<file path="src/rtl/fxp_addsub_pipe.sv">
// Pipelined signed fixed-point adder/subtractor built on a radix-2 group carry-lookahead tree,
// with a valid/ready handshake, optional saturation and a saturating overflow event counter.
module fxp_addsub_pipe #(
  parameter int WIDTH = 64,
  parameter int GROUP = 2,
  parameter int PIPE  = 2,
  parameter int CNT_W = 16
) (
  input  logic             clk,
  input  logic             rst_n,
  input  logic             in_valid,
  output logic             in_ready,
  input  logic [WIDTH-1:0] in_a,
  input  logic [WIDTH-1:0] in_b,
  input  logic             in_carry,
  input  logic [1:0]       in_mode,
  output logic             out_valid,
  input  logic             out_ready,
  output logic [WIDTH-1:0] out_s,
  output logic             out_carry,
  output logic             out_overflow,
  output logic             out_sat,
  output logic [CNT_W-1:0] ovf_count,
  input  logic             clr_count
);

  localparam int NG        = WIDTH / GROUP;
  localparam int LV        = $clog2(NG);
  localparam int FIRST_REG = LV + 1 - PIPE;

  localparam int OFF_P  = 0;
  localparam int OFF_G  = NG;
  localparam int OFF_SM = 2 * NG;
  localparam int OFF_C0 = 2 * NG + 1;
  localparam int OFF_B  = 2 * NG + 2;
  localparam int OFF_A  = 2 * NG + 2 + WIDTH;
  localparam int PW     = 2 * NG + 2 + 2 * WIDTH;

  logic             adv;
  logic [WIDTH-1:0] b_x;
  logic             c0;
  logic [NG-1:0]    leaf_g;
  logic [NG-1:0]    leaf_p;

  // One global enable: the whole pipe moves only when the output slot is free or being taken.
  assign adv      = ~out_valid | out_ready;
  assign in_ready = adv;

  assign b_x = in_mode[0] ? ~in_b : in_b;
  assign c0  = in_mode[0] ? ~in_carry : in_carry;

  function automatic logic [1:0] group_gp(input logic [GROUP-1:0] gv, input logic [GROUP-1:0] pv);
    logic gg;
    logic pp;
    gg = 1'b0;
    pp = 1'b1;
    for (int i = 0; i < GROUP; i++) begin
      gg = gv[i] | (pv[i] & gg);
      pp = pp & pv[i];
    end
    return {gg, pp};
  endfunction

  always_comb begin
    leaf_g = '0;
    leaf_p = '0;
    for (int j = 0; j < NG; j++) begin
      {leaf_g[j], leaf_p[j]} = group_gp(in_a[j*GROUP +: GROUP] & b_x[j*GROUP +: GROUP],
                                        in_a[j*GROUP +: GROUP] ^ b_x[j*GROUP +: GROUP]);
    end
  end

  // Level k of the prefix tree combines each group with the one 2^(k-1) below it; a register
  // may follow any level, and the last PIPE levels are the ones that get one.
  for (genvar k = 0; k <= LV; k++) begin : g_stage
    logic [PW-1:0] y;
    logic [PW-1:0] z;
    logic          y_vld;
    logic          z_vld;

    if (k == 0) begin : g_leaf
      assign y     = {in_a, b_x, c0, in_mode[1], leaf_g, leaf_p};
      assign y_vld = in_valid;
    end else begin : g_tree
      localparam int SPAN = 1 << (k - 1);
      logic [NG-1:0] gi;
      logic [NG-1:0] pin;
      logic [NG-1:0] go;
      logic [NG-1:0] po;

      assign gi  = g_stage[k-1].z[OFF_G +: NG];
      assign pin = g_stage[k-1].z[OFF_P +: NG];

      always_comb begin
        go = gi;
        po = pin;
        for (int i = SPAN; i < NG; i++) begin
          go[i] = gi[i] | (pin[i] & gi[i-SPAN]);
          po[i] = pin[i] & pin[i-SPAN];
        end
      end

      assign y     = {g_stage[k-1].z[PW-1:2*NG], go, po};
      assign y_vld = g_stage[k-1].z_vld;
    end

    if (k >= FIRST_REG) begin : g_reg
      // Data only loads with a valid beat so idle inputs never disturb the held result.
      always_ff @(posedge clk or negedge rst_n) begin
        if (!rst_n) begin
          z     <= '0;
          z_vld <= 1'b0;
        end else if (adv) begin
          z_vld <= y_vld;
          if (y_vld) begin
            z <= y;
          end
        end
      end
    end else begin : g_wire
      assign z     = y;
      assign z_vld = y_vld;
    end
  end

  logic [WIDTH-1:0] fa;
  logic [WIDTH-1:0] fb;
  logic             fc0;
  logic             fsm;
  logic [NG-1:0]    pg;
  logic [NG-1:0]    pp;
  logic [NG-1:0]    gcar;
  logic             tree_cout;
  logic [WIDTH-1:0] s_raw;
  logic             c_msb_in;
  logic             ovf;
  logic [WIDTH-1:0] sat_val;

  assign fa  = g_stage[LV].z[OFF_A +: WIDTH];
  assign fb  = g_stage[LV].z[OFF_B +: WIDTH];
  assign fc0 = g_stage[LV].z[OFF_C0];
  assign fsm = g_stage[LV].z[OFF_SM];
  assign pg  = g_stage[LV].z[OFF_G +: NG];
  assign pp  = g_stage[LV].z[OFF_P +: NG];

  always_comb begin
    gcar    = '0;
    gcar[0] = fc0;
    for (int j = 1; j < NG; j++) begin
      gcar[j] = pg[j-1] | (pp[j-1] & fc0);
    end
  end

  assign tree_cout = pg[NG-1] | (pp[NG-1] & fc0);

  always_comb begin : p_sum
    logic c;
    c        = 1'b0;
    s_raw    = '0;
    c_msb_in = 1'b0;
    for (int i = 0; i < WIDTH; i++) begin
      if (i % GROUP == 0) begin
        c = gcar[i / GROUP];
      end
      s_raw[i] = fa[i] ^ fb[i] ^ c;
      if (i == WIDTH - 1) begin
        c_msb_in = c;
      end
      c = (fa[i] & fb[i]) | ((fa[i] ^ fb[i]) & c);
    end
  end

  // Overflow only happens when A and B' share a sign, so A's sign picks the clamp direction.
  assign ovf     = c_msb_in ^ tree_cout;
  assign sat_val = fa[WIDTH-1] ? {1'b1, {(WIDTH-1){1'b0}}} : {1'b0, {(WIDTH-1){1'b1}}};

  assign out_valid    = g_stage[LV].z_vld;
  assign out_s        = (fsm & ovf) ? sat_val : s_raw;
  assign out_carry    = tree_cout;
  assign out_overflow = ovf;
  assign out_sat      = fsm & ovf;

  always_ff @(posedge clk or negedge rst_n) begin
    if (!rst_n) begin
      ovf_count <= '0;
    end else if (clr_count) begin
      ovf_count <= '0;
    end else if (out_valid && out_ready && ovf && (ovf_count != {CNT_W{1'b1}})) begin
      ovf_count <= ovf_count + CNT_W'(1);
    end
  end

endmodule

</file>
<file path="config.mk">
export PLATFORM = ihp-sg13g2
export DESIGN_NAME = fxp_addsub_pipe
export DESIGN_NICKNAME = d
export VERILOG_FILES = /design/src/rtl/fxp_addsub_pipe.sv
export SDC_FILE = /design/constraint.sdc
export NUM_CORES = 1
export LEC_CHECK = 0
export ABC_CLOCK_PERIOD_IN_PS = 1630
export CAP_MARGIN = 20
export CORE_ASPECT_RATIO = 1.25
export CORE_MARGIN = 30
export CORE_UTILIZATION = 44
export CTS_CLUSTER_DIAMETER = 30
export CTS_CLUSTER_SIZE = 8
export DETAILED_ROUTE_END_ITERATION = 16
export DONT_BUFFER_PORTS = 1
export GPL_ROUTABILITY_DRIVEN = 0
export REMOVE_ABC_BUFFERS = 1
export SLEW_MARGIN = 20
export SYNTH_ARGS = -nofsm -noshare
export SYNTH_HDL_FRONTEND = slang
export SYNTH_SLANG_ARGS = --single-unit
</file>
<file path="constraint.sdc">
create_clock -name clk -period 1.63 [get_ports clk]
set_input_delay 0.2445 -clock clk [delete_from_list [all_inputs] [get_ports clk]]
set_output_delay 0.2445 -clock clk [all_outputs]
set_load 0.01 [all_outputs]
</file>
== After elaboration in Yosys (flattened, before gate mapping) ==
Index checks and enable logic that the tools add are counted.
Cells by class
  bitwise gates (word level): 841
  reductions and logical operators: 6
  add/sub/neg operators: 1
  muxes and demuxes: 6
  eq/ne operators: 1
Operator list (number)
  $and 1x1->1: 419
  $or 1x1->1: 226
  $mux 64: 3
  $xor 1x1->1: 129
  $and 2x2->2: 32
  $not 64->64: 1
  $xor 2x2->2: 32
  $mux 16: 2
  $add 16x1->16 const B: 1
  $ne 16x16->1 const B: 1
  $reduce_and 2->1: 2
  $logic_and 1x1->1: 3
  $not 1->1: 2
  $reduce_bool 2->1: 1
  $mux 1: 1
Word-level totals
  register bits after elaboration: 406
  logic and storage cells: 860
  output and inout port bits: 85

== Longest topological paths before layout ==
Gate-level depths: netlist of run 1.
  word-level depth: 13
  gate-level depth with buffers: 13
  gate-level depth less buffers: 8

== Worst setup path before layout of run 1 ==
No wires, ideal clock.
  path kind: register -> output
  start point: register g_stage[5].z[65]
  end point: output out_s[10]
  buffers on the path: 5
  setup slack: 0.096 ns
  stages on the path, launching flop included: 13
  data arrival time: 1.289 ns
  path through: dfrbpq_1 > buf_16 > a21oi_2 > o21ai_1 > xnor2_1 > nand2_1 > buf_4 > inv_2 > buf_8 > and2_1 > buf_2 > buf_8 > a21oi_1
On the way
  word-level cells in the longest chain between the ends: 7
  elaborated cells on any way between the ends: 12
  classes of those cells: 1 x mux; 11 x bitwise
RTL lines
  from (decl): line 77  | logic [PW-1:0] z;
  from (signal assigned): line 116  | z <= y;
  $and 1x1->1: line 150  | gcar[j] = pg[j-1] | (pp[j-1] & fc0);
  $or 1x1->1: line 150
  $and 1x1->1: line 169  | c = (fa[i] & fb[i]) | ((fa[i] ^ fb[i]) & c);
  $or 1x1->1: line 169
  $xor 1x1->1 (*): line 174  | assign ovf = c_msb_in ^ tree_cout;
  net out_overflow: line 21  | output logic out_overflow,
  $and 1x1->1 (*): line 178  | assign out_s = (fsm & ovf) ? sat_val : s_raw;
  $mux 64 (*): line 178
  to (decl): line 19  | output logic [WIDTH-1:0] out_s,
The timed path passes the listed nets; every way through them passes the cells marked *.

== Final worst setup path of run 1 ==
  start point: register g_stage[5].z[65]
  end point: output out_s[59]
On the way
  word-level cells in the longest chain between the ends: 7
  elaborated cells on any way between the ends: 14
  classes of those cells: 1 x mux; 13 x bitwise
RTL lines (line)
  $and 1x1->1: 150
  $or 1x1->1: 150
  $and 1x1->1: 169
  $or 1x1->1: 169
  $xor 1x1->1: 174
  $and 1x1->1: 178
  $mux 64 (*): 178
Mark *: on every way between the ends. The rest lies on a longest branch, timed or not.

==> results of run 1 <==
cell type report:
type | count | area (um2)
multi-input combinational | 1655 | 18400
clock buffer | 146 | 6360
timing repair buffer | 540 | 6030
inverter | 67 | 383
fill | 4760 | 41100
clock inverter | 55 | 408
sequential | 406 | 19900
per-layer routing:
metal	share of wire	vias up	track usage
Metal5	0.00036	-	0
Metal4	0.029	2	0.00276
Metal3	0.43	387	0.139
Metal2	0.54	8360	0.226
Metal1	-	9151	-
report_power, final:
| part | total [mW] | internal [mW] | switching, mW |
|---|---|---|---|
| Sequential | 17.4 | 16.4 | 1.02 |
| Combinational | 11.4 | 6.12 | 5.26 |
| Clock | 17.1 | 12.6 | 4.56 |
cells in the final DEF, fill, tap and decap left out, types with 4 or more instances in the layout:
cell type,netlist,layout
sg13g2_dfrbpq_1,406,405
sg13g2_buf_1,89,311
sg13g2_o21ai_1,305,305
sg13g2_nand2_1,208,206
sg13g2_mux2_1,193,193
sg13g2_xnor2_1,171,171
sg13g2_buf_16,11,147
sg13g2_nand2b_1,118,117
sg13g2_a21oi_1,121,89
sg13g2_inv_1,65,84
sg13g2_nor2_1,78,78
sg13g2_nor2b_1,74,74
sg13g2_buf_4,17,73
sg13g2_xor2_1,71,71
sg13g2_buf_2,63,59
sg13g2_dlygate4sd3_1,0,54
sg13g2_nand3_1,48,48
sg13g2_a21oi_2,14,46
sg13g2_or2_1,43,43
sg13g2_buf_8,20,42
sg13g2_nor3_1,39,39
sg13g2_a22oi_1,37,37
sg13g2_a21o_1,26,26
sg13g2_inv_2,1,24
sg13g2_nand2_2,17,19
sg13g2_nor2b_2,15,15
sg13g2_inv_4,0,13
sg13g2_nand2b_2,10,11
sg13g2_and2_1,11,10
sg13g2_a221oi_1,10,10
sg13g2_nor3_2,9,9
sg13g2_nand4_1,9,9
sg13g2_nor2_2,6,6
sg13g2_and3_1,5,4
sg13g2_nor4_2,4,4
stage by stage:
step                      total power, mW  instance area [um2]  cells  utilization  hold WS, ns
after floorplan                      23.4                38500   2128            -        0.262
after global placement               27.4                42800   2575        0.462        0.271
after detailed placement             27.6                42800   2575        0.462        0.275
after CTS                            45.2                50700   2836        0.547   0.00000336
after global routing                 47.7                51500   2869        0.556     0.000713
final                                45.9                51500   2869        0.556       0.0437
cell families (layout without fill, tap and decap cells):
group / count (synthesis) / count (layout) / share of synthesized area
compound gates: 514 / 514 / 0.121
flops: 406 / 406 / 0.486
xor+xnor: 242 / 242 / 0.0859
buf+inv: 267 / 808 / 0.0688
simple gates: 706 / 706 / 0.152
mux: 193 / 193 / 0.0856
flip-flops by register name (all words and copies together) (netlist names):
signal / cells
g_stage.z: 388
g_stage.z_vld: 1
out_valid: 1
ovf_count: 16
worst paths after layout:
kind                                   start           endpoint  slack [ns]  depth (start not counted)
setup / recovery            g_stage[5].z[65]          out_s[59]       -0.28                         11
hold / removal                      in_a[27]  g_stage[4].z[157]        0.04                          1
setup reg to reg            g_stage[5].z[65]       ovf_count[9]        0.04                         11
hold reg to reg            g_stage[4].z[107]  g_stage[4].z[107]        0.28                          2
max in group asynchronous              rst_n  g_stage[5].z[186]        0.70                          1
min in group asynchronous              rst_n   g_stage[4].z[71]        0.44                          1
what timing repair did:
action / CTS / global route
endpoints found under the hold margin: 65 / 6
pin swaps: 6 / 10
setup endpoints to repair: 68 / 238
setup buffers: 15 / 29
hold buffers: 50 / 4
resized for setup: 27 / 63
==> reports/summary.md, run 1 <==
The run finished, with violations left. The final reports fail on fanout limit, setup timing. The tools report the sort of element at the start of the critical path as a flip-flop. The number of buffers and inverters on the critical path is 5. The run gives -14.32 ns as the total negative slack for setup checks. In this run, the number of DRC markers left after iteration 0 of detailed routing was 962. Detailed-route vias per instance: 6.24.

The first-pass GRT wire length was 138000 um; the fraction of synthesized cell area taken by the top area cell type was 0.486. Routed length on Metal4: 2730 um. The final critical-path share of the clock period works out to 1.17. The mean cell area of the mapped netlist was 17.6 um2; the diode insertion count for antenna repair was 0. The capturing element type of the critical path is a primary output.

For this design, the slowest cell found on the critical path is sg13g2_dfrbpq_2. For the final wirelength, the log shows 93800 um. The final setup skew was 0.00826 ns; the number of max-fanout violations in the final report was 2. The commonest cells after synthesis are sg13g2_dfrbpq_1, sg13g2_o21ai_1, sg13g2_nand2_1. The width of the die works out to 333 um. STA puts the critical path data arrival time at 1.67 ns. After detailed routing, the average wire length per cell comes to 32.7 um. The slew of the pin with the lowest slew margin was 0.912 ns. In this run the deepest clock path goes through 3 buffers. The tightest slew margin relative to the limit was 0.636. In the post-synthesis netlist, the cell with the most instances is sg13g2_dfrbpq_1. The count of nets left with antenna violations once routing finished came out at 0. The clock reaches the later pin of the worst-skew pair after 0.34 ns. TritonCTS buffer count: 116.

In the synthesized netlist the dominant register cell turns out to be sg13g2_dfrbpq_1. The sum of routed wire segments on Metal2 was 50700 um. Count of endpoints failing setup in the final report: 65. The setup slack at placement was -0.178 ns; the count of yosys warnings during synthesis was 1.

After floorplanning, the core was divided into 90 placement rows. The worst-case vdd ir drop was 26100 uV; the clock-pin slew on the worst setup and hold paths was 0.02 ns. At the worst endpoint, the required time is 1.39 ns.

Synthesis handed over a netlist of 2328 instances. sg13g2_dfrbpq_1 takes more of the synthesized area than any other cell. The post-route worst setup slack was -0.283 ns. Static timing analysis puts the maximum clock frequency at 523 MHz.

The routed length on Metal3 came out at 40300 um. The synthesized design contains 406 register bits. The flow inserted 0 tap cells. The run gives 0.0895 as the global router's overall resource usage. Setup repair after global routing could not meet its margin everywhere. The part of the Yosys area used for sequential elements came out at 0.486. The count of nets after finishing is 2922, and the total number of vias is 17900.

The floorplan step defined a core boundary enclosing 92600 um2. Max-cap violations in this run came to 0. Walking the worst path, the cells encountered are a21oi_2 > o21ai_1 > xnor2_1 > nand2_2 > inv_4 > nand2b_1 > buf_8 > buf_16 > buf_8 > o21ai_1 > buf_4.

The wire-length estimate of the detail-placed layout is 70100 um. The critical path in this run is classified as flip-flop to primary output. The die covers 133000 um2. The H-tree generated during clock tree synthesis spans 4 levels. The family of cells with the greatest summed delay on the critical path is buffers and inverters. The first detailed-routing pass ran for 5 iterations. The tools report the starting utilization of the core area as 0.442. Along the worst path, the maximum fanout reaches 4.

The layout cell share with drive strength beyond 1 came out at 0.165. The count of final max-slew check failures came out at 0. The number of I/O pins was 221; the post-layout minimum cycle time was 1.91 ns.

From bottom edge to top edge, the die measures 401 um. The number of global-route vias before repair is 18200, and the number of input and output port buffers inserted is 0. From synthesis to final layout, the design area changed by 25.8%. The maximum number of pins on one net before global-route repair was 407. TritonCTS built the clock tree. The mapped netlist covers 40900 um2. By area the synthesized netlist is led by sg13g2_dfrbpq_1, sg13g2_mux2_1, sg13g2_o21ai_1.

In this run, distinct cell masters in the synthesized netlist total 41. The analysis attributes to cell leakage a power of 3040 nW. For this design, the sink count on the clock tree is 406.

For the number of DRC violations after detailed routing, the log shows 0. The tightest min-delay check is of the input port to flip-flop type. The logs give 0 for the number of antenna violations at the first check in global routing and 0 for the global-route congestion overflow total. Peak per-stage delay on the critical path: 0.21 ns. The total count of hold-check failures in the final report was 0; the power per cell area was 892 nW/um2. CTS placed an instance of sg13g2_buf_16 at the clock tree root.
Note: power is estimated with default switching activity, not from simulation.
==> inputs of run 2 (changes only) <==
--- a/config.mk
+++ b/config.mk
@@ -5,8 +5,8 @@
 export SDC_FILE = /design/constraint.sdc
 export NUM_CORES = 1
 export LEC_CHECK = 0
+export ABC_AREA = 1
 export ABC_CLOCK_PERIOD_IN_PS = 1630
-export CAP_MARGIN = 20
 export CORE_ASPECT_RATIO = 1.25
 export CORE_MARGIN = 30
 export CORE_UTILIZATION = 44
==> run 2 against run 1 <==
- the flow still finishes with violations (fanout limit, setup timing)
- worst setup slack improved by 0.041 ns
- sequential power barely moved
- flip-flop and latch count did not move
- clock skew fell by 0.0015 ns
- synthesized area fell by 7.9%
- non-clock buffer count fell by 75
- sequential share of layout area rose by 2.0 points
- power fell by 2.5%
- largest cell class unchanged
- highest routed layer unchanged
==> reports/summary.md, run 2 <==
The tools report the final wirelength as 82900 um (was 93800 um). The part of the Yosys area used for sequential elements is 0.528 (was 0.486). The tightest slew margin relative to the limit is 0.532 (was 0.636). The number of antenna violations at the first check in global routing was 0 (unchanged). The inserted tap cell count was 0 (unchanged).

Top post-synthesis cells by area: sg13g2_dfrbpq_1, sg13g2_mux2_1, sg13g2_nand2_1 (was sg13g2_dfrbpq_1, sg13g2_mux2_1, sg13g2_o21ai_1). The number of max-fanout violations in the final report is 2 (unchanged), and the final setup skew is 0.00675 ns (was 0.00826 ns). The layout cell share with drive strength beyond 1 works out to 0.131 (was 0.165).

The total number of vias is 16400 (was 17900). The type of the worst setup path was flip-flop to primary output (unchanged). The critical path required time was 1.39 ns (about the same). The clock-pin slew on the worst setup and hold paths was 0.02 ns (about the same). The first-pass GRT wire length is 123000 um (was 138000 um). Failing checks: fanout limit, setup timing (unchanged). The synthesis-to-layout area growth was 29.8% (was 25.8%). The largest fanout of any net on the critical path was 6 (was 4). The run gives 64 (was 65) as the count of endpoints failing setup in the final report. The count of yosys warnings during synthesis came out at 1 (unchanged). The number of instances in the synthesized netlist is 2179 (was 2328), and the number of flip-flops under the largest register name is 388 (unchanged). Post-layout minimum cycle time: 1.87 ns (was 1.91 ns). Largest regs: g_stage.z x388, ovf_count x16 (unchanged).

The length of the first detailed-routing pass in iterations is 5 (unchanged), and the count of nets after finishing is 2801 (was 2922). The die height came out at 387 um (was 401 um). Non-filler instance count after layout: 2746 (was 2869). The number of design-rule violations left by the first detailed-router iteration was 882 (was 962); the slew of the pin with the lowest slew margin was 1.17 ns (was 0.912 ns). The worst-case hold slack was 0.0494 ns (was 0.0437 ns); the number of clock sinks was 406 (unchanged). Leading cell types by count after synthesis: sg13g2_dfrbpq_1, sg13g2_nand2_1, sg13g2_o21ai_1 (was sg13g2_dfrbpq_1, sg13g2_o21ai_1, sg13g2_nand2_1). The leakage power summed over all cells was 2680 nW (was 3040 nW). Detailed-route vias per instance: 5.96 (was 6.24). The standard cell core area was 84900 um2 (was 92600 um2). The logs give 15500 uV (was 26100 uV) for the worst-case vdd ir drop and -0.158 ns (was -0.178 ns) for the setup slack at placement. The average routed wire per standard cell is 30.2 um (was 32.7 um). The clock tree buffer depth is 3 (unchanged), and the number of library cell types mapped by synthesis is 29 (was 41).

The mean cell area of the mapped netlist is 17.3 um2 (was 17.6 um2). The tools report the capturing element type of the critical path as a primary output (unchanged). The count of final max-slew check failures came out at 0 (unchanged). The TritonCTS buffer count was 115 (was 116); the number of max-capacitance violations reported was 0 (unchanged).

The logs give 0 (unchanged) for the global-route congestion overflow total and 125000 um2 (was 133000 um2) for the die footprint. The final standard cell utilization of the core was 0.576 (was 0.556); the final design area excluding fillers was 48900 um2 (was 51500 um2). Setup repair after global routing could not meet its margin everywhere. Count of standard-cell rows: 86 (was 90).

The total count of hold-check failures in the final report came out at 0 (unchanged). The number of H-tree levels was 4 (unchanged). The number of global-route vias before repair was 16900 (was 18200).

The post-route worst setup slack was -0.242 ns (was -0.283 ns); the peak clock frequency supported by timing was 534 MHz (was 523 MHz). The clock tree root driver cell is sg13g2_buf_16 (unchanged). The logs give 0 (unchanged) for the number of DRC violations after detailed routing and 1.63 ns (was 1.67 ns) for the data arrival time of the worst path. The number of input and output port buffers inserted works out to 0 (unchanged). The internal reg-to-reg setup slack was 0.07 ns (was 0.04 ns).

The source-to-sink clock delay at the later pin of the worst-skew pair came out at 0.34 ns (about the same). The flow ran to the end, but the final reports show violations. The power per cell area was 916 nW/um2 (was 892 nW/um2).

TritonCTS built the clock tree. The post-synthesis cell type with the largest combined area was sg13g2_dfrbpq_1 (unchanged). The diode insertion count for antenna repair is 0 (unchanged).

The width of the die came out at 322 um (was 333 um). Number of I/O pins: 221 (unchanged). The type of the worst min-delay path was input port to flip-flop (unchanged).

The sort of element at the start of the critical path is a flip-flop (unchanged). Starting utilization of the core area: 0.444 (was 0.442). The tools report the sum of net half-perimeters after detailed placement as 61600 um (was 70100 um). Post-synthesis sequential element count: 406 (unchanged).

The number of nets with antenna violations after routing is 0 (unchanged), and the maximum number of pins on one net before global-route repair is 407 (unchanged). Cell total after placement: 2465 (was 2575). The post-place instance area was 40300 um2 (was 42800 um2).

The global router's overall resource usage was 0.0857 (was 0.0895). The area of the mapped netlist was 37700 um2 (was 40900 um2); the fraction of synthesized cell area taken by the top area cell type was 0.528 (was 0.486). The leading cell type in the layout, fill and taps excluded was sg13g2_dfrbpq_1 (unchanged). Largest register by flop count: g_stage.z (unchanged). Final critical-path share of the clock period: 1.15 (was 1.17). Most frequent cells in the layout: sg13g2_dfrbpq_1, sg13g2_nand2_1, sg13g2_buf_1 (was sg13g2_dfrbpq_1, sg13g2_buf_1, sg13g2_o21ai_1). The flip-flop cell with the highest count after synthesis is sg13g2_dfrbpq_1 (unchanged).

Most common cell in the synthesized netlist: sg13g2_dfrbpq_1 (unchanged).
run 2: cell types whose count changed in the layout (fill, tap and decap cells not counted), sizes merged, moves of 42 or more:
cell and change:
nor2 +60, buf -63, a21o +56, or2 -42, inv +115, o21ai -97, xor2 +43, nand2 +110
xnor2 -91, nand2b -108
run 2: area by class of cell:
type	instances	area (um2)
Clock buffer	157	6690
Clock inverter	41	290
Fill cell	4352	36000
Inverter	196	1090
Multi-Input combinational cell	1481	15900
Sequential cell	406	19900
Timing Repair Buffer	465	5060
run 2: cells by family after synthesis:
family	count (synthesis)	synth area share
AOI/OAI and AO/OA	438	0.114
DFF	406	0.528
and+or+nand+nor	663	0.141
muxes	186	0.0896
xor gates and xnor gates	194	0.0748
buffers and inverters	292	0.0528
run 2: what timing repair did:
item	in CTS	in global routing
hold buffers	41	12
resized for setup	47	29
endpoints found under the hold margin	46	17
pin swaps	7	6
setup buffers	27	10
setup endpoints to repair	73	230
run 2: where the power goes:
| group | total, mW | internal [mW] | switching [mW] |
|---|---|---|---|
| Sequential | 17.5 | 16.5 | 0.993 |
| Clock | 17.7 | 13.2 | 4.54 |
| Combinational | 9.61 | 4.92 | 4.69 |
| Total | 44.8 | 34.6 | 10.2 |
run 2: path summary, 6_finish.rpt:
check | start | to | cells past startpoint
worst max-delay path | g_stage[5].z[30] | out_s[16] | 12
worst min-delay path | in_a[40] | g_stage[4].z[170] | 2
worst max register to register | ovf_count[1] | ovf_count[4] | 12
worst min register to register | g_stage[4].z[67] | g_stage[4].z[67] | 2
max in group asynchronous | rst_n | g_stage[5].z[187] | 1
min in group asynchronous | rst_n | g_stage[4].z[92] | 1
run 2: through the flow:
step	TNS, ns	power [mW]
final	-12.61	44.8
after global routing	-23.84	46.6
after CTS	-16.22	44.8
after detailed placement	-5.56	26.5
after global placement	-4.64	26.3
after floorplan	-1515.28	24.0
run 2: critical path: stages, from the launching register on:
cell and delay, ns:
sg13g2_dfrbpq_1 0.18, sg13g2_a21o_1 0.12, sg13g2_and2_1 0.08, sg13g2_a21o_1 0.12, sg13g2_xnor2_1 0.10, sg13g2_inv_1 0.05
sg13g2_nand2_2 0.10, sg13g2_nor2_2 0.09, sg13g2_buf_8 0.11, sg13g2_buf_1 0.09, sg13g2_buf_8 0.08, sg13g2_buf_16 0.07
sg13g2_a21o_1 0.10
run 2: metal layers:
| metal | GRT usage | up-vias | wire (um) |
|---|---|---|---|
| Metal5 | 0 | - | 3 |
| Metal4 | 0.00147 | 2 | 1810 |
| Metal3 | 0.136 | 261 | 36300 |
| Metal2 | 0.213 | 7555 | 44700 |
| Metal1 | - | 8536 | - |
==> inputs of run 3 (changes only) <==
--- a/config.mk
+++ b/config.mk
@@ -7,7 +7,7 @@
 export LEC_CHECK = 0
 export ABC_AREA = 1
 export ABC_CLOCK_PERIOD_IN_PS = 1630
-export CORE_ASPECT_RATIO = 1.25
+export CORE_ASPECT_RATIO = 1.1
 export CORE_MARGIN = 30
 export CORE_UTILIZATION = 44
 export CTS_CLUSTER_DIAMETER = 30
==> run 3 against run 2 <==
- the flow still finishes with violations (fanout limit, setup timing)
- power up 1.4%
- critical path depth rose by 1
- critical path type unchanged
- non-clock buffer count is 6 higher
- routed wire length is 0.53% higher
- clock skew up 0.0011 ns
- combinational power grew 3.3%
- die area is 0.14% lower
- worst hold slack worse by 0.0038 ns
- clock power hardly changed
- cell area increased by 0.91%
- worst setup slack worse by 0.050 ns
- sequential share of layout area shrank 0.36 points
- critical endpoint is now out_s[63]
==> reports/summary.md, run 3 (synthesis gave the netlist of run 2 again) <==
The flow ran to the end, but the final reports show violations. Failing checks: fanout limit, setup timing (unchanged). The leakage power summed over all cells was 2690 nW (was 2680 nW); the number of input and output port buffers inserted was 0 (unchanged). The type of the worst setup path was flip-flop to primary output (unchanged).

The type of the worst min-delay path was input port to flip-flop (unchanged). Setup repair after global routing could not meet its margin everywhere. The logs give 129 (was 115) for the TritonCTS buffer count and 79 (was 64) for the count of endpoints failing setup in the final report.

The tools report the global router's overall resource usage as 0.0852 (was 0.0857). The sequential group share of total power is 0.385 (was 0.390), and the width of the die is 339 um (was 322 um). For the total power after layout, the log shows 45.4 mW (was 44.8 mW). Switching power as a share of total power: 0.229 (was 0.228). TritonCTS built the clock tree. For the multi-input gate area in the final layout, the log shows 15800 um2 (was 15900 um2).

The tools report the capturing element type of the critical path as a primary output (unchanged). The number of max-capacitance violations reported was 0 (unchanged). The final wirelength is 83300 um (was 82900 um), and the starting utilization of the core area is 0.442 (was 0.444).

The largest register by flop count is g_stage.z (unchanged). The largest fanout of any net on the critical path came out at 5 (was 6). The start of the worst register-to-register path is ovf_count[1] (unchanged). The die height was 367 um (was 387 um). Most frequent cells in the layout: sg13g2_dfrbpq_1, sg13g2_nand2_1, sg13g2_buf_1 (unchanged). The global-route congestion overflow total is 0 (unchanged), and the source-to-sink clock delay at the later pin of the worst-skew pair is 0.34 ns (about the same). The run gives 855 (was 882) as the number of design-rule violations left by the first detailed-router iteration.

The count of nets after finishing was 2821 (was 2801); the net switching power figure was 10.4 mW (was 10.2 mW). The run gives 35.0 mW (was 34.6 mW) as the internal cell power. Portion of total power attributed to the clock network: 0.396 (was 0.395). The tightest slew margin relative to the limit came out at 0.525 (was 0.532). The slew of the pin with the lowest slew margin works out to 1.19 ns (was 1.17 ns).

The final critical-path share of the clock period came out at 1.18 (was 1.15). The post-layout minimum cycle time was 1.92 ns (was 1.87 ns). The number of nets with antenna violations after routing came out at 0 (unchanged). First element of the critical path: g_stage[5].z[30] (unchanged). The portion of total power attributed to combinational logic was 0.219 (was 0.215); the post-route worst setup slack was -0.292 ns (was -0.242 ns). The number of flip-flops under the largest register name is 388 (unchanged). The total count of hold-check failures in the final report came out at 0 (unchanged). For the number of DRC violations after detailed routing, the log shows 0 (unchanged). The sum of net half-perimeters after detailed placement is 61400 um (was 61600 um). The leading cell type in the layout, fill and taps excluded is sg13g2_dfrbpq_1 (unchanged). Detailed-route vias per instance: 5.92 (was 5.96). The startpoint of the worst hold path is in_a[32] (was in_a[40]). The length of the first detailed-routing pass in iterations was 5 (unchanged). The peak clock frequency supported by timing was 520 MHz (was 534 MHz); the average routed wire per standard cell was 30.0 um (was 30.2 um). The data arrival time of the worst path is 1.68 ns (was 1.63 ns), and the critical path required time is 1.39 ns (about the same). The number of max-fanout violations in the final report was 2 (unchanged); the count of standard-cell rows was 81 (was 86). The synthesis-to-layout area growth works out to 31.0% (was 29.8%). For the number of antenna violations at the first check in global routing, the log shows 1 (was 0). Sort of element at the start of the critical path: a flip-flop (unchanged). Largest regs: g_stage.z x388, ovf_count x16 (unchanged). For the number of clock sinks, the log shows 406 (unchanged).

The total number of vias is 16400 (about the same). The number of global-route vias before repair was 17000 (was 16900). The footprint of the flip-flops and latches came out at 19900 um2 (about the same). The tools report the worst-case vdd ir drop as 19900 uV (was 15500 uV).

The layout cell share with drive strength beyond 1 came out at 0.138 (was 0.131). The clock-pin slew on the worst setup and hold paths is 0.02 ns (about the same). The logs give 0 (unchanged) for the count of final max-slew check failures and 4310 (was 4352) for the filler cell count. The setup slack at placement was -0.350 ns (was -0.158 ns); the power per cell area was 920 nW/um2 (was 916 nW/um2). The die footprint was 124000 um2 (was 125000 um2); the standard cell core area was 85200 um2 (was 84900 um2). The diode insertion count for antenna repair is 0 (unchanged), and the number of I/O pins is 221 (unchanged). Number of H-tree levels: 4 (unchanged). The run gives 0 (unchanged) as the inserted tap cell count. Clock tree root driver cell: sg13g2_buf_16 (unchanged). The logs give 123000 um (about the same) for the first-pass GRT wire length and 0.00782 ns (was 0.00675 ns) for the final setup skew.

The clock tree buffer depth was 3 (unchanged); the maximum number of pins on one net before global-route repair was 407 (unchanged).
## run 3: cell count changes in the layout (fill, tap and decap cells not counted), sizes merged
| cell | delta |
|---|---|
| dlygate4sd3 | -2 |
| inv | +20 |
| buf | +9 |
## run 3: area by class of cell
cell class	count	area share
Sequential cell	406	0.403
Multi-Input combinational cell	1481	0.321
Clock buffer	158	0.136
Timing Repair Buffer	471	0.108
Inverter	196	0.0220
Clock inverter	61	0.00945
## run 3: worst max-delay path, cell delays in order (launching register included)
cell	delay, ns
sg13g2_dfrbpq_2	0.18
sg13g2_a21o_1	0.12
sg13g2_and2_1	0.08
sg13g2_a21o_1	0.12
sg13g2_xnor2_1	0.11
sg13g2_inv_1	0.07
sg13g2_nand2_2	0.08
sg13g2_buf_8	0.10
sg13g2_buf_2	0.08
sg13g2_buf_8	0.09
sg13g2_buf_1	0.08
sg13g2_nand2_2	0.03
sg13g2_xnor2_1	0.09
sg13g2_buf_2	0.11
## run 3: timing repair
| action | in CTS | in global routing |
|---|---|---|
| cloned | 0 | 0 |
| resized for setup | 75 | 42 |
| pin swaps | 5 | 7 |
| endpoints found under the hold margin | 38 | 21 |
| hold buffers | 35 | 16 |
| setup buffers | 21 | 16 |
| setup endpoints to repair | 169 | 193 |
## run 3: per-layer routing
layer	track usage	wire length [um]	vias up
Metal1	-	-	8592
Metal2	0.211	44000	7552
Metal3	0.137	37200	284
Metal4	0.000482	2180	0
Metal5	0	0	-
## run 3: path summary, 6_finish.rpt
check / end / slack [ns] / depth (start not counted)
min in group asynchronous: g_stage[4].z[164] / 0.51 / 1
max in group asynchronous: g_stage[5].z[64] / 0.48 / 1
max reg2reg: ovf_count[7] / -0.05 / 13
max: out_s[63] / -0.29 / 13
min: g_stage[4].z[162] / 0.05 / 2
min reg2reg: g_stage[4].z[178] / 0.28 / 2
## run 3: through the flow
| stage | instances | setup TNS [ns] | util | hold WS, ns | area, um2 |
|---|---|---|---|---|---|
| after floorplan | 2083 | -1515.28 | - | 0.267 | 36800 |
| after global placement | 2473 | -9.19 | 0.472 | 0.277 | 40200 |
| after detailed placement | 2474 | -28.71 | 0.472 | 0.281 | 40200 |
| after CTS | 2749 | -23.00 | 0.572 | 0.0000845 | 48700 |
| after global routing | 2773 | -27.48 | 0.579 | 0.00253 | 49300 |
| final | 2773 | -15.65 | 0.579 | 0.0456 | 49300 |
## run 3: power by group through the flow
stage | logic (mW) | clock network, mW | registers, mW
after floorplan | 6.71 | 0 | 17.3
after global placement | 8.58 | 0 | 17.5
after detailed placement | 8.69 | 0 | 17.6
after CTS | 9.73 | 18.1 | 17.5
after global routing | 10.9 | 18.5 | 17.7
final | 9.93 | 18.0 | 17.5
